--- config.mk ---
export PLATFORM = ihp-sg13g2
export DESIGN_NAME = i2c_multi_ram_ctrl
export DESIGN_NICKNAME = d
export VERILOG_FILES = /design/src/rtl/i2c_multi_ram_ctrl_pkg.sv /design/src/rtl/i2c_multi_ram_ctrl_menu_rom.sv /design/src/rtl/i2c_multi_ram_ctrl.sv
export SDC_FILE = /design/constraint.sdc
export NUM_CORES = 1
export LEC_CHECK = 0
export BUFFER_PORTS_ARGS = -buffer_cell sg13g2_buf_2
export CORE_UTILIZATION = 35
export DETAILED_ROUTE_END_ITERATION = 16
export HOLD_SLACK_MARGIN = 0.08
export SYNTH_ARGS = -nofsm -noshare
export SYNTH_HDL_FRONTEND = slang
export SYNTH_HIERARCHICAL = 1
export SYNTH_SLANG_ARGS = --single-unit
--- constraint.sdc ---
create_clock -name clk -period 1.3 [get_ports clk]
set_input_delay 0.065 -clock clk [delete_from_list [all_inputs] [get_ports clk]]
set_output_delay 0.065 -clock clk [all_outputs]
set_load 0.05 [all_outputs]
--- src/rtl/i2c_multi_ram_ctrl_pkg.sv ---
// Shared constants for the I2C menu / RAM controller: bank selects,
// menu row indices, character codes and the clear FSM states.
package i2c_multi_ram_ctrl_pkg;

   localparam logic [1:0] SEL_MENU   = 2'd0;
   localparam logic [1:0] SEL_REMOTE = 2'd1;
   localparam logic [1:0] SEL_LOCAL  = 2'd2;
   localparam logic [1:0] SEL_RSVD   = 2'd3;

   localparam logic [3:0] MENU_MAIN    = 4'd0;
   localparam logic [3:0] MENU_REMOTE  = 4'd1;
   localparam logic [3:0] MENU_LOCAL   = 4'd2;
   localparam logic [3:0] MENU_CLEAR   = 4'd3;
   localparam logic [3:0] MENU_STATUS  = 4'd4;
   localparam logic [3:0] MENU_ADDRESS = 4'd5;
   localparam logic [3:0] MENU_SPEED   = 4'd6;
   localparam logic [3:0] MENU_MODE    = 4'd7;
   localparam logic [3:0] MENU_SETUP   = 4'd8;
   localparam logic [3:0] MENU_DIAG    = 4'd9;
   localparam logic [3:0] MENU_VERSION = 4'd10;
   localparam logic [3:0] MENU_HELP    = 4'd11;
   localparam logic [3:0] MENU_EXIT    = 4'd12;

   localparam logic [7:0] CHAR_SPACE  = 8'h20;
   localparam logic [7:0] CHAR_UNUSED = 8'hFE;
   localparam logic [7:0] CHAR_NONE   = 8'h00;

   typedef enum logic {
      ST_IDLE  = 1'b0,
      ST_CLEAR = 1'b1
   } state_e;

endpackage

--- src/rtl/i2c_multi_ram_ctrl_menu_rom.sv ---
// 13x16 menu text ROM. Each row holds a left-aligned label; cells past the
// label read 8'hFE, rows beyond the last label read 0. Output is registered.
module i2c_menu_rom
   import i2c_multi_ram_ctrl_pkg::*;
(
   input  logic       clk,
   input  logic [3:0] row,
   input  logic [3:0] col,
   output logic [7:0] data_out
);

   logic [95:0] text;
   logic [3:0]  len;
   logic [3:0]  pos;
   logic [7:0]  data_d;
   logic [7:0]  data_q;

   // label lookup and character pick for the addressed cell
   always_comb begin
      text = '0;
      len  = 4'd0;
      case (row)
         MENU_MAIN:    begin text = 96'("MAIN");    len = 4'd4; end
         MENU_REMOTE:  begin text = 96'("REMOTE");  len = 4'd6; end
         MENU_LOCAL:   begin text = 96'("LOCAL");   len = 4'd5; end
         MENU_CLEAR:   begin text = 96'("CLEAR");   len = 4'd5; end
         MENU_STATUS:  begin text = 96'("STATUS");  len = 4'd6; end
         MENU_ADDRESS: begin text = 96'("ADDRESS"); len = 4'd7; end
         MENU_SPEED:   begin text = 96'("SPEED");   len = 4'd5; end
         MENU_MODE:    begin text = 96'("MODE");    len = 4'd4; end
         MENU_SETUP:   begin text = 96'("SETUP");   len = 4'd5; end
         MENU_DIAG:    begin text = 96'("DIAG");    len = 4'd4; end
         MENU_VERSION: begin text = 96'("VERSION"); len = 4'd7; end
         MENU_HELP:    begin text = 96'("HELP");    len = 4'd4; end
         MENU_EXIT:    begin text = 96'("EXIT");    len = 4'd4; end
         default:      begin text = '0;             len = 4'd0; end
      endcase
      // first character sits in the most significant occupied byte
      pos = len - 4'd1 - col;
      if (row > MENU_EXIT)
         data_d = CHAR_NONE;
      else if (col < len)
         data_d = 8'(text >> {pos, 3'b000});
      else
         data_d = CHAR_UNUSED;
   end

   // output register
   always_ff @(posedge clk) begin
      data_q <= data_d;
   end

   assign data_out = data_q;

endmodule

--- src/rtl/i2c_multi_ram_ctrl.sv ---
// Menu controller front end for the remote (I2C master) and local (I2C slave)
// RAM banks, with a clear sequencer that fills one bank with CLEAR_CHAR.
//
// state    | meaning
// ST_IDLE  | no clear running; clr_req on remote/local starts one
// ST_CLEAR | writing CLEAR_CHAR to target[cnt], one word per cycle
module i2c_multi_ram_ctrl
   import i2c_multi_ram_ctrl_pkg::*;
#(
   parameter int                DATA_W     = 8,
   parameter int                ADDR_W     = 5,
   parameter logic [DATA_W-1:0] CLEAR_CHAR = DATA_W'(CHAR_SPACE)
)(
   input  logic              clk,
   input  logic              rst,
   input  logic [3:0]        menu_sel,
   input  logic [1:0]        ram_sel,
   input  logic [ADDR_W-1:0] mr_addr,
   input  logic [DATA_W-1:0] mr_din,
   input  logic              mr_we,
   output logic [DATA_W-1:0] mr_dout,
   input  logic              clr_req,
   output logic              clr_busy,
   output logic              clr_done,
   input  logic              rem_we,
   input  logic [ADDR_W-1:0] rem_waddr,
   input  logic [DATA_W-1:0] rem_din,
   input  logic              slv_we,
   input  logic [ADDR_W-1:0] slv_waddr,
   input  logic [DATA_W-1:0] slv_din,
   input  logic [ADDR_W-1:0] slv_raddr,
   output logic [DATA_W-1:0] slv_dout,
   output logic              wr_drop
);

   localparam int                DEPTH    = 1 << ADDR_W;
   localparam logic [ADDR_W-1:0] CNT_LAST = ADDR_W'(DEPTH - 1);

   state_e            state_q, state_d;
   logic [ADDR_W-1:0] cnt_q, cnt_d;
   logic              tgt_local_q, tgt_local_d;
   logic              clr_done_q, clr_done_d;
   logic              wr_drop_q, wr_drop_d;
   logic              rom_sel_q, rom_sel_d;
   logic [DATA_W-1:0] mr_ram_q, mr_ram_d;
   logic [DATA_W-1:0] slv_dout_q, slv_dout_d;

   logic [DATA_W-1:0] rem_mem_q [DEPTH];
   logic [DATA_W-1:0] loc_mem_q [DEPTH];

   logic              clr_loc, clr_rem;
   logic              loc_we;
   logic [ADDR_W-1:0] loc_waddr;
   logic [DATA_W-1:0] loc_wdata;
   logic              rem_we_eff;
   logic [ADDR_W-1:0] rem_waddr_eff;
   logic [DATA_W-1:0] rem_wdata;
   logic [7:0]        rom_data;

   i2c_menu_rom u_menu_rom (
      .clk      (clk),
      .row      (menu_sel),
      .col      (mr_addr[3:0]),
      .data_out (rom_data)
   );

   // FSM state register and control flops
   always_ff @(posedge clk) begin
      if (rst) begin
         state_q     <= ST_IDLE;
         cnt_q       <= '0;
         tgt_local_q <= 1'b0;
         clr_done_q  <= 1'b0;
         wr_drop_q   <= 1'b0;
      end else begin
         state_q     <= state_d;
         cnt_q       <= cnt_d;
         tgt_local_q <= tgt_local_d;
         clr_done_q  <= clr_done_d;
         wr_drop_q   <= wr_drop_d;
      end
   end

   // next state: start a clear on a RAM bank, finish after the last word
   always_comb begin
      state_d     = state_q;
      cnt_d       = cnt_q;
      tgt_local_d = tgt_local_q;
      clr_done_d  = 1'b0;
      case (state_q)
         ST_IDLE: begin
            if (clr_req && (ram_sel == SEL_REMOTE || ram_sel == SEL_LOCAL)) begin
               state_d     = ST_CLEAR;
               cnt_d       = '0;
               tgt_local_d = (ram_sel == SEL_LOCAL);
            end
         end
         ST_CLEAR: begin
            cnt_d = cnt_q + 1'b1;
            if (cnt_q == CNT_LAST) begin
               state_d    = ST_IDLE;
               clr_done_d = 1'b1;
            end
         end
         default: state_d = ST_IDLE;
      endcase
   end

   // FSM outputs
   always_comb begin
      clr_busy = (state_q == ST_CLEAR);
      clr_loc  = clr_busy && tgt_local_q;
      clr_rem  = clr_busy && !tgt_local_q;
      clr_done = clr_done_q;
   end

   // write arbitration: clear beats menu writes, menu beats slave writes
   always_comb begin
      loc_we        = clr_loc || mr_we || slv_we;
      loc_waddr     = clr_loc ? cnt_q : (mr_we ? mr_addr : slv_waddr);
      loc_wdata     = clr_loc ? CLEAR_CHAR : (mr_we ? mr_din : slv_din);
      rem_we_eff    = clr_rem || rem_we;
      rem_waddr_eff = clr_rem ? cnt_q : rem_waddr;
      rem_wdata     = clr_rem ? CLEAR_CHAR : rem_din;
      wr_drop_d     = (clr_loc && (mr_we || slv_we)) ||
                      (!clr_loc && mr_we && slv_we) ||
                      (clr_rem && rem_we);
   end

   // RAM arrays: never reset, but writes are blocked while rst is high
   always_ff @(posedge clk) begin
      if (!rst && loc_we)
         loc_mem_q[loc_waddr] <= loc_wdata;
      if (!rst && rem_we_eff)
         rem_mem_q[rem_waddr_eff] <= rem_wdata;
   end

   // read ports see the array before this cycle's write
   always_comb begin
      rom_sel_d  = (ram_sel == SEL_MENU);
      slv_dout_d = loc_mem_q[slv_raddr];
      case (ram_sel)
         SEL_REMOTE: mr_ram_d = rem_mem_q[mr_addr];
         SEL_LOCAL:  mr_ram_d = loc_mem_q[mr_addr];
         default:    mr_ram_d = '0;
      endcase
   end

   // read data registers
   always_ff @(posedge clk) begin
      if (rst) begin
         rom_sel_q  <= 1'b0;
         mr_ram_q   <= '0;
         slv_dout_q <= '0;
      end else begin
         rom_sel_q  <= rom_sel_d;
         mr_ram_q   <= mr_ram_d;
         slv_dout_q <= slv_dout_d;
      end
   end

   assign mr_dout  = rom_sel_q ? DATA_W'(rom_data) : mr_ram_q;
   assign slv_dout = slv_dout_q;
   assign wr_drop  = wr_drop_q;

endmodule

==> out/metrics.csv, run 1 <==
stage,metric,value,unit
worst_setup_path,most frequent cell on the critical path,buf_8,
final_layout,Finished Layout Cells,3080,
synth,post-synthesis cell type count,40,
place,Final HPWL DP,90500,µm
synth,sequential fraction of the synthesis area,50.6,%
job,max cap viols,0,
timing,minimum clock period,1.41,ns
cts,Clock H-tree levels,4,
timing,final setup margin,-0.110,ns
timing,max-fanout violation count,1,
place,worst slack at placement,-0.445,ns
place,DP Area,0.0612,mm²
place,GP Congestion,0.495,
route,initial DRC count,992,
final_layout,# fillers,8253,
final_layout,Area Overhead vs Synth,26.3,%
timing,setup TNS,-22.73,ns
timing,final number of setup-violating endpoints,506,
worst_setup_path,cells along the critical path,nand2b_2 -> buf_8 -> buf_16 -> mux2_2 -> buf_2 -> nor2_2 -> nand2_2 -> buf_8 -> mux2_1,
timing,Clock Skews,0.0115,ns
synth,top cell type by total area after synthesis,dfrbpq_1,
timing,worst slew pin tran,0.364,ns
power_and_ir_drop,Leakage Power,5740,nW
die,die width,423,µm
timing,Hold Fails Final Rpt,0,
timing,RSZ-0062 raised after global routing,yes,
die,Initial Utilization,35.3,%
route,DRC,0,
cts,Clock Root Buffer,buf_16,
cts,total CTS buffers,86,
die,tap cell count,0,
grt,number of global-route vias before repair,20800,
grt,first-pass GRT wire length,171000,µm
final_layout,share of cells above drive strength 1,18.6,%
synth,Mean Syn Cell Area,24.9,µm²
cts,worst skew pair latency,0.34,ns
worst_setup_path,crit path capture type,flop,
synth,cells after synthesis,2123,
final_layout,ant diodes,0,
die,Die Span Y,423,µm
synth,Yosys warning total,4,
final_layout,final net count,3125,
synth,post-synth top area share,50.6,%
route,vias,19400,
worst_hold_path,worst hold path class,input pin to flop,
power_and_ir_drop,P per Cell Area,783,mW/mm²
place,I/O Buffers,74,
worst_setup_path,CP startpoint kind,flop,
route,drt pass-1 iters,7,
timing,Max Slew Vio Count,0,
grt,number of antenna violations at the first check in global routing,0,
worst_setup_path,"Slowest-stage cell, CP",dfrbpq_2,
synth,post-synthesis cell area,0.0528,mm²
route,post-DR wirelength/cell,38.4,µm
cts,CTS tree,done,
timing,Max Clock Freq,709,MHz
worst_setup_path,Setup Crit Path Kind,flop to flop,
route,total wire length,118000,µm
status,outcome,"complete, but fails checks",
worst_setup_path,"Req. time, crit path",1.51,ns
route,Via density,6.30,
power_and_ir_drop,Max VDD drop,32.9,mV
grt,gr ovfl total,0,
synth,register bit total from synthesis,545,
worst_setup_path,crit path max fanout,8,
place,DP Cell Count,2925,
synth,leading cell types by total area after synthesis,"dfrbpq_1 (51%), mux2_1 (20%), mux4_1 (14%), buf_4 (2.3%), buf_1 (1.3%)",
route,ANT nets after route,0,
cts,clock buffer depth,3,
grt,pin count of the biggest net entering global routing,17,
timing,Max transition margin,85.5,%
die,core footprint,0.150,mm²
worst_setup_path,CP max stage delay,0.19,ns
timing,period utilization,108,%
worst_setup_path,crit path DAT,1.62,ns
status,failing checks,"fanout limit, setup timing",
die,IO Pins,75,
die,FP Rows,102,
die,Die ar.,0.179,mm²
final_layout,post-route cell area,0.0667,mm²
grt,Total GRT Usage,8.40,%
cts,"Reg clk slew, reported paths",0.03,ns
timing,Hold Slack,0.146,ns
synth,ys flop type,dfrbpq_1,
cts,CTS sink cnt,545,
-- registers in the layout, summed over array words and instances (netlist names), 5 cells and up --
name                 cells
u_menu_rom/data_out      7
cnt_q                    5
loc_mem_q              256
mr_ram_q                 8
slv_dout                 8
rem_mem_q              256
-- routing by layer --
layer	vias up	global-route usage [%]	routed length [µm]
Metal4	6	0.179	2860
Metal5	-	0	32
Metal3	398	14.2	54800
Metal1	9831	-	-
Metal2	9154	19.6	60500
-- cell usage in the layout, fill, tap and decap left out, types with 31 or more instances in the layout --
cell / n
buf_4: 48
buf_2: 135
tiehi: 545
o21ai_1: 67
nor2_1: 45
nor2_2: 33
mux2_1: 586
dfrbpq_1: 517
nand2_1: 44
nand2b_1: 43
buf_1: 185
a22oi_1: 31
buf_16: 110
buf_8: 170
mux4_1: 198
a21oi_1: 38
-- synthesized netlist by cell type (3+ instances only) --
cell	count
nor3_1	22
nor4_1	4
and3_1	4
and2_1	23
buf_2	56
a22oi_1	31
mux4_1	198
mux2_1	590
nand3b_1	12
or4_1	3
o21ai_1	67
or3_1	5
nand4_1	11
nand3_1	28
nor2b_1	22
dfrbpq_1	545
nand2b_1	44
buf_4	82
inv_1	23
buf_1	98
a221oi_1	9
nand2_1	65
xnor2_1	3
or2_1	10
a21oi_1	38
nor2_1	72
nor2_2	6
buf_8	19
a21o_1	14
a21oi_2	4
-- power by group --
group          internal, mW  switching (mW)  total [mW]
clock network          10.9            5.36        16.3
registers              27.4            1.52        28.9
logic                  4.26            2.78        7.03
total                  42.6            9.66        52.2
-- what timing repair did --
action                                  4_1_cts  5_1_grt
endpoints found under the setup margin      413      514
hold endpoints to repair                     34        1
hold buffers                                 21        1
pin swaps                                    17       15
resized for setup                            67       27
setup buffers                                22       16
-- logic make-up after synthesis --
family | share of synthesized area [%]
AND/OR/NAND/NOR | 5.65
XOR/XNOR | 0.110
AO/OA/AOI/OAI | 3.14
other | 0.0275
buffers and inverters | 5.85
flip-flops | 50.6
multiplexers | 34.6
-- critical path, delay by kind of cell (launching register included) --
kind / cells / cell delay [ns]
buffers and inverters: 4 / 0.38
flip-flops: 1 / 0.19
multiplexers: 2 / 0.30
AND/OR/NAND/NOR: 3 / 0.41
-- area by class of cell --
cell class	instances	area, µm²	share of cell area [%]
clock buffer	98	4450	6.67
sequential	545	26700	40.1
multi-input combinational	1294	23200	34.8
clock inverter	1	5.44	0.00817
timing repair buffer	572	8180	12.3
tie	545	3960	5.93
inverter	25	142	0.212
-- stage by stage --
stage / util (%) / total power, mW
global route: 44.6 / 53.6
global placement: 40.9 / 35.5
detailed placement: 40.9 / 35.8
finish: 44.6 / 52.2
floorplan: - / 33.3
CTS: 44.4 / 52.2
-- path summary, 6_finish.rpt --
kind | startpoint | to | slack, ns | cells after the start
max | tgt_local_q$_SDFFE_PP0P_ | rem_mem_q[18][0]$_DFFE_PP_ | -0.11 | 9
min | rem_din[5] | rem_mem_q[24][5]$_DFFE_PP_ | 0.15 | 4
max reg2reg | tgt_local_q$_SDFFE_PP0P_ | rem_mem_q[18][0]$_DFFE_PP_ | -0.11 | 9
min reg2reg | rem_mem_q[6][1]$_DFFE_PP_ | rem_mem_q[6][1]$_DFFE_PP_ | 0.31 | 1
No activity file was read; power rests on OpenSTA's default activity.
==> inputs of run 2 (changes only) <==
CORE_ASPECT_RATIO = 0.5   (was default)
RECOVER_POWER = 25   (was default)
==> run 2 against run 1 <==
Against the previous run:
- the flow still finishes with violations (fanout limit, setup timing)
- clock skew fell by 0.0018 ns
- cell area decreased by 1.0%
- largest cell class unchanged
- total power decreased by 0.70%
- first-iteration DRC count up 12%
==> out/metrics.csv, run 2 (synthesis gave the netlist of run 1 again) <==
stage,metric,value,unit
grt,number of global-route vias before repair,20600,
final_layout,# fillers,8330,
timing,final setup margin,-0.0872,ns
power_and_ir_drop,sequential power share,55.6,%
cts,CTS tree,done,
final_layout,ant diodes,0,
timing,Max transition margin,88.4,%
die,Die Span Y,310,µm
final_layout,most frequent cells in the layout,"mux2_1 (587), tiehi (545), dfrbpq_1 (543)",
timing,worst slew pin tran,0.290,ns
worst_setup_path,crit path DAT,1.60,ns
cts,clock buffer depth,3,
place,GP Congestion,0.468,
cts,Clock H-tree levels,4,
timing,final number of setup-violating endpoints,311,
timing,Max Clock Freq,721,MHz
worst_setup_path,crit path max fanout,8,
status,failing checks,"fanout limit, setup timing",
route,post-DR wirelength/cell,37.2,µm
route,DRC,0,
worst_setup_path,crit path capture type,flop,
status,outcome,"complete, but fails checks",
route,ANT nets after route,0,
place,Final HPWL DP,87200,µm
die,Initial Utilization,35.3,%
final_layout,share of cells above drive strength 1,18.0,%
cts,total CTS buffers,86,
final_layout,Finished Layout Cells,3050,
timing,setup TNS,-10.22,ns
power_and_ir_drop,Int Pwr,42.4,mW
timing,Clock Skews,0.00975,ns
power_and_ir_drop,Leakage Power,5750,nW
route,drt pass-1 iters,5,
final_layout,final net count,3095,
final_layout,Final Util,44.2,%
place,I/O Buffers,74,
timing,minimum clock period,1.39,ns
timing,Hold Fails Final Rpt,0,
timing,max-fanout violation count,1,
grt,first-pass GRT wire length,166000,µm
final_layout,"most common cell after layout, fill and taps aside",mux2_1,
power_and_ir_drop,Psw,9.49,mW
cts,worst skew pair latency,0.33,ns
timing,Hold Slack,0.142,ns
worst_setup_path,Setup Crit Path Kind,flop to flop,
die,core footprint,0.149,mm²
place,DP Cell Count,2921,
die,FP Rows,72,
timing,RSZ-0062 raised after global routing,yes,
cts,"Reg clk slew, reported paths",0.03,ns
die,IO Pins,75,
power_and_ir_drop,Clock power frac,31.4,%
grt,number of antenna violations at the first check in global routing,1,
grt,gr ovfl total,0,
power_and_ir_drop,Sw Share,18.3,%
power_and_ir_drop,P per Cell Area,786,mW/mm²
worst_hold_path,worst hold path class,input pin to flop,
grt,Total GRT Usage,8.04,%
cts,CTS sink cnt,545,
die,tap cell count,0,
cts,Clock Root Buffer,buf_16,
final_layout,Area Overhead vs Synth,25.1,%
power_and_ir_drop,Design Power,51.9,mW
worst_setup_path,"Req. time, crit path",1.51,ns
grt,pin count of the biggest net entering global routing,17,
job,max cap viols,0,
route,total wire length,113000,µm
die,Die ar.,0.181,mm²
final_layout,biggest regs,"loc_mem_q: 256 flops, rem_mem_q: 256 flops",
timing,period utilization,107,%
route,Via density,6.30,
worst_setup_path,CP startpoint kind,flop,
power_and_ir_drop,Max VDD drop,12.3,mV
die,die width,584,µm
timing,Max Slew Vio Count,0,
power_and_ir_drop,combinational share of power,13.0,%
route,vias,19200,
route,initial DRC count,1113,
-- run 2: cell count changes in the layout (fill, tap and decap cells not counted), sizes merged --
cell,change
buf,-24
dlygate4sd3,-6
-- run 2: routing by layer --
layer / up-vias / track usage [%] / wire, µm
Metal5: - / 0 / 34
Metal4: 2 / 0.138 / 2610
Metal1: 9753 / - / -
Metal3: 349 / 12.6 / 49000
Metal2: 9100 / 20.2 / 61700
-- run 2: worst paths after layout --
check	from	end	slack, ns	depth (start not counted)
max	clr_busy$_SDFF_PP0_	loc_mem_q[0][7]$_DFFE_PP_	-0.09	8
min	slv_raddr[4]	slv_dout[4]$_SDFF_PP0_	0.14	3
max reg2reg	clr_busy$_SDFF_PP0_	loc_mem_q[0][7]$_DFFE_PP_	-0.09	8
min reg2reg	rem_mem_q[26][5]$_DFFE_PP_	rem_mem_q[26][5]$_DFFE_PP_	0.31	1
-- run 2: power groups by stage --
stage / Clock (mW) / Combinational, mW / Sequential, mW
after detailed placement: 0 / 6.61 / 29.0
after CTS: 16.4 / 6.72 / 28.8
after global placement: 0 / 6.53 / 28.9
final: 16.3 / 6.73 / 28.8
after floorplan: 0 / 4.83 / 28.4
after global routing: 17.0 / 7.24 / 29.1
-- run 2: per-stage QoR --
step | instance area [µm²] | worst slack, ns
5_1_grt | 66000 | -0.158
4_1_cts | 65700 | -0.0855
6_report | 66000 | -0.0872
3_5_place_dp | 60800 | -0.285
3_3_place_gp | 60800 | -0.295
2_1_floorplan | 57100 | -0.0813
-- run 2: critical path, cell delays in order (launching register included) --
cell and delay, ns:
dfrbpq_2 0.21, nand2_2 0.08, buf_1 0.09, mux2_2 0.17, or4_1 0.22, buf_8 0.10, or2_1 0.15, buf_8 0.11
mux2_1 0.14
-- run 2: what timing repair did --
item                                   CTS  global route
gates resized for setup                 36            36
setup buffers                            8             7
endpoints found under the hold margin   27             0
pin swaps                               16            23
setup endpoints to repair              483           514
cloned                                   0             0
hold buffers                            16             0
-- run 2: layout make-up --
class | count | area [µm²] | share of cell area (%)
tie | 545 | 3960 | 5.99
inverter | 25 | 140 | 0.212
sequential | 545 | 26700 | 40.5
multi-input combinational | 1294 | 23200 | 35.2
clock inverter | 1 | 5.44 | 0.00825
timing repair buffer | 542 | 7540 | 11.4
clock buffer | 98 | 4450 | 6.74
==> inputs of run 3 (changes only) <==
==> constraint.sdc (replaced) <==
create_clock -name clk -period 1.3 [get_ports clk]
set_input_delay 0.13 -clock clk [delete_from_list [all_inputs] [get_ports clk]]
set_output_delay 0.13 -clock clk [all_outputs]
set_load 0.05 [all_outputs]
==> run 3 against run 2 <==
Against the previous run:
- fmax fell by 1.7%
- the flow still finishes with violations (fanout limit, setup timing)
- sequential share of layout area shrank 0.21 points
- combinational power increased by 1%
- total power barely moved
- largest cell class unchanged
- global-route usage rose by 0.091 points
- highest routed layer unchanged
- first-iteration DRC count decreased by 20%
==> out/metrics.csv, run 3 (synthesis gave the netlist of run 1 again) <==
stage,metric,value,unit
die,IO Pins,75,
status,failing checks,"fanout limit, setup timing",
timing,Max Slew Vio Count,0,
place,Final HPWL DP,88100,µm
route,DRC,0,
timing,Max transition margin,85.9,%
cts,Clock Root Buffer,buf_16,
final_layout,share of cells above drive strength 1,18.9,%
timing,final setup margin,-0.111,ns
timing,max-fanout violation count,1,
die,Die Span Y,310,µm
worst_setup_path,crit path DAT,1.62,ns
die,FP Rows,72,
final_layout,Area Overhead vs Synth,25.7,%
timing,minimum clock period,1.41,ns
timing,RSZ-0062 raised after global routing,yes,
power_and_ir_drop,Design Power,51.9,mW
cts,worst skew pair latency,0.33,ns
route,initial DRC count,885,
grt,first-pass GRT wire length,167000,µm
route,total wire length,114000,µm
worst_setup_path,Setup Crit Path Kind,flop to flop,
grt,number of global-route vias before repair,20700,
grt,Total GRT Usage,8.13,%
route,vias,19100,
timing,Clock Skews,0.0110,ns
cts,"Reg clk slew, reported paths",0.02,ns
final_layout,Final Util,44.4,%
power_and_ir_drop,Max VDD drop,19.6,mV
worst_setup_path,cells along the critical path,buf_2 -> nand2b_2 -> buf_8 -> buf_8 -> buf_1 -> mux2_1 -> and2_2 -> nor2b_2 -> buf_8 -> mux2_1,
job,max cap viols,0,
route,ANT nets after route,0,
final_layout,most frequent cells in the layout,"mux2_1 (585), tiehi (545), dfrbpq_1 (540)",
cts,total CTS buffers,86,
power_and_ir_drop,Leakage Power,5730,nW
status,outcome,"complete, but fails checks",
worst_setup_path,CP startpoint kind,flop,
cts,CTS sink cnt,545,
cts,Clock H-tree levels,4,
grt,number of antenna violations at the first check in global routing,0,
die,tap cell count,0,
worst_setup_path,crit path capture type,flop,
timing,period utilization,109,%
grt,pin count of the biggest net entering global routing,17,
timing,Max Clock Freq,709,MHz
worst_setup_path,most frequent cell on the critical path,buf_8,
worst_setup_path,crit path max fanout,8,
worst_setup_path,"Req. time, crit path",1.51,ns
timing,worst slew pin tran,0.355,ns
final_layout,ant diodes,0,
route,post-DR wirelength/cell,37.2,µm
die,core footprint,0.149,mm²
route,drt pass-1 iters,4,
final_layout,final net count,3119,
worst_hold_path,worst hold path class,input pin to flop,
place,I/O Buffers,74,
final_layout,biggest regs,"loc_mem_q: 256 flops, rem_mem_q: 256 flops",
final_layout,# fillers,8323,
timing,final number of setup-violating endpoints,504,
final_layout,multi-input logic area,0.0232,mm²
final_layout,Seq. cell area,0.0267,mm²
cts,CTS tree,done,
place,worst slack at placement,-0.500,ns
worst_setup_path,CP max stage delay,0.20,ns
place,DP Area,0.0609,mm²
grt,gr ovfl total,0,
timing,Hold Fails Final Rpt,0,
power_and_ir_drop,P per Cell Area,782,mW/mm²
final_layout,"most common cell after layout, fill and taps aside",mux2_1,
worst_setup_path,"Slowest-stage cell, CP",dfrbpq_2,
die,Initial Utilization,35.3,%
die,Die ar.,0.181,mm²
die,die width,584,µm
place,GP Congestion,0.464,
final_layout,post-route cell area,0.0664,mm²
cts,clock buffer depth,3,
route,Via density,6.20,
==> run 3: cell types whose count changed in the layout (fill, tap and decap cells not counted), moves of 3 or more <==
cell / previous run / this run
dfrbpq_1: 543 / 540
buf_8: 154 / 163
buf_4: 51 / 64
buf_1: 162 / 172
dfrbpq_2: 2 / 5
dlygate4sd3_1: 16 / 8
==> run 3: worst max-delay path, delay by kind of cell, from the launching register on <==
| family | cells | cell delay [ns] |
|---|---|---|
| buffers and inverters | 5 | 0.44 |
| flip-flops | 1 | 0.20 |
| multiplexers | 2 | 0.31 |
| AND/OR/NAND/NOR | 3 | 0.32 |
==> run 3: area by class of cell <==
| cell class | count | share of cell area, % |
|---|---|---|
| flip-flops and latches | 545 | 40.3 |
| tie cells | 545 | 5.96 |
| inverters | 25 | 0.211 |
| repair buffers | 566 | 11.9 |
| clock buffers | 98 | 6.70 |
| multi-input cells | 1294 | 35.0 |
| clock inverters | 1 | 0.00820 |
==> run 3: path summary, 6_finish.rpt <==
path / start / end / slack, ns / depth (start not counted)
setup / recovery: clr_busy$_SDFF_PP0_ / rem_mem_q[3][1]$_DFFE_PP_ / -0.11 / 10
hold / removal: rst / cnt_q[4]$_SDFFE_PP0P_ / 0.17 / 3
setup reg to reg: clr_busy$_SDFF_PP0_ / rem_mem_q[3][1]$_DFFE_PP_ / -0.11 / 10
hold reg to reg: rem_mem_q[13][3]$_DFFE_PP_ / rem_mem_q[13][3]$_DFFE_PP_ / 0.31 / 1
==> run 3: per-layer routing <==
metal | routed length (µm) | vias to the layer above | track usage [%]
Metal5 | 20 | - | 0
Metal4 | 2230 | 3 | 0.203
Metal3 | 49900 | 274 | 12.9
Metal2 | 62200 | 8988 | 20.2
Metal1 | - | 9790 | -
==> run 3: per-stage QoR <==
stage / hold slack, ns / setup TNS, ns / instances
after floorplan: 0.180 / -8.47 / 2666
after detailed placement: 0.309 / -66.05 / 2936
final: 0.167 / -23.71 / 3074
after global routing: 0.0886 / -58.70 / 3074
after CTS: 0.0839 / -23.15 / 3065
after global placement: 0.308 / -48.52 / 2935
==> run 3: what timing repair did <==
item	in CTS	in global routing
setup buffers	24	9
pin swaps	31	27
resized for setup	74	29
endpoints found under the hold margin	4	1
hold buffers	7	1
setup endpoints to repair	506	515
==> run 3: report_power, final <==
part / switching [mW] / internal, mW / total (mW)
Clock: 5.31 / 10.9 / 16.2
Combinational: 2.66 / 4.13 / 6.80
Sequential: 1.52 / 27.3 / 28.9
Total: 9.49 / 42.4 / 51.9
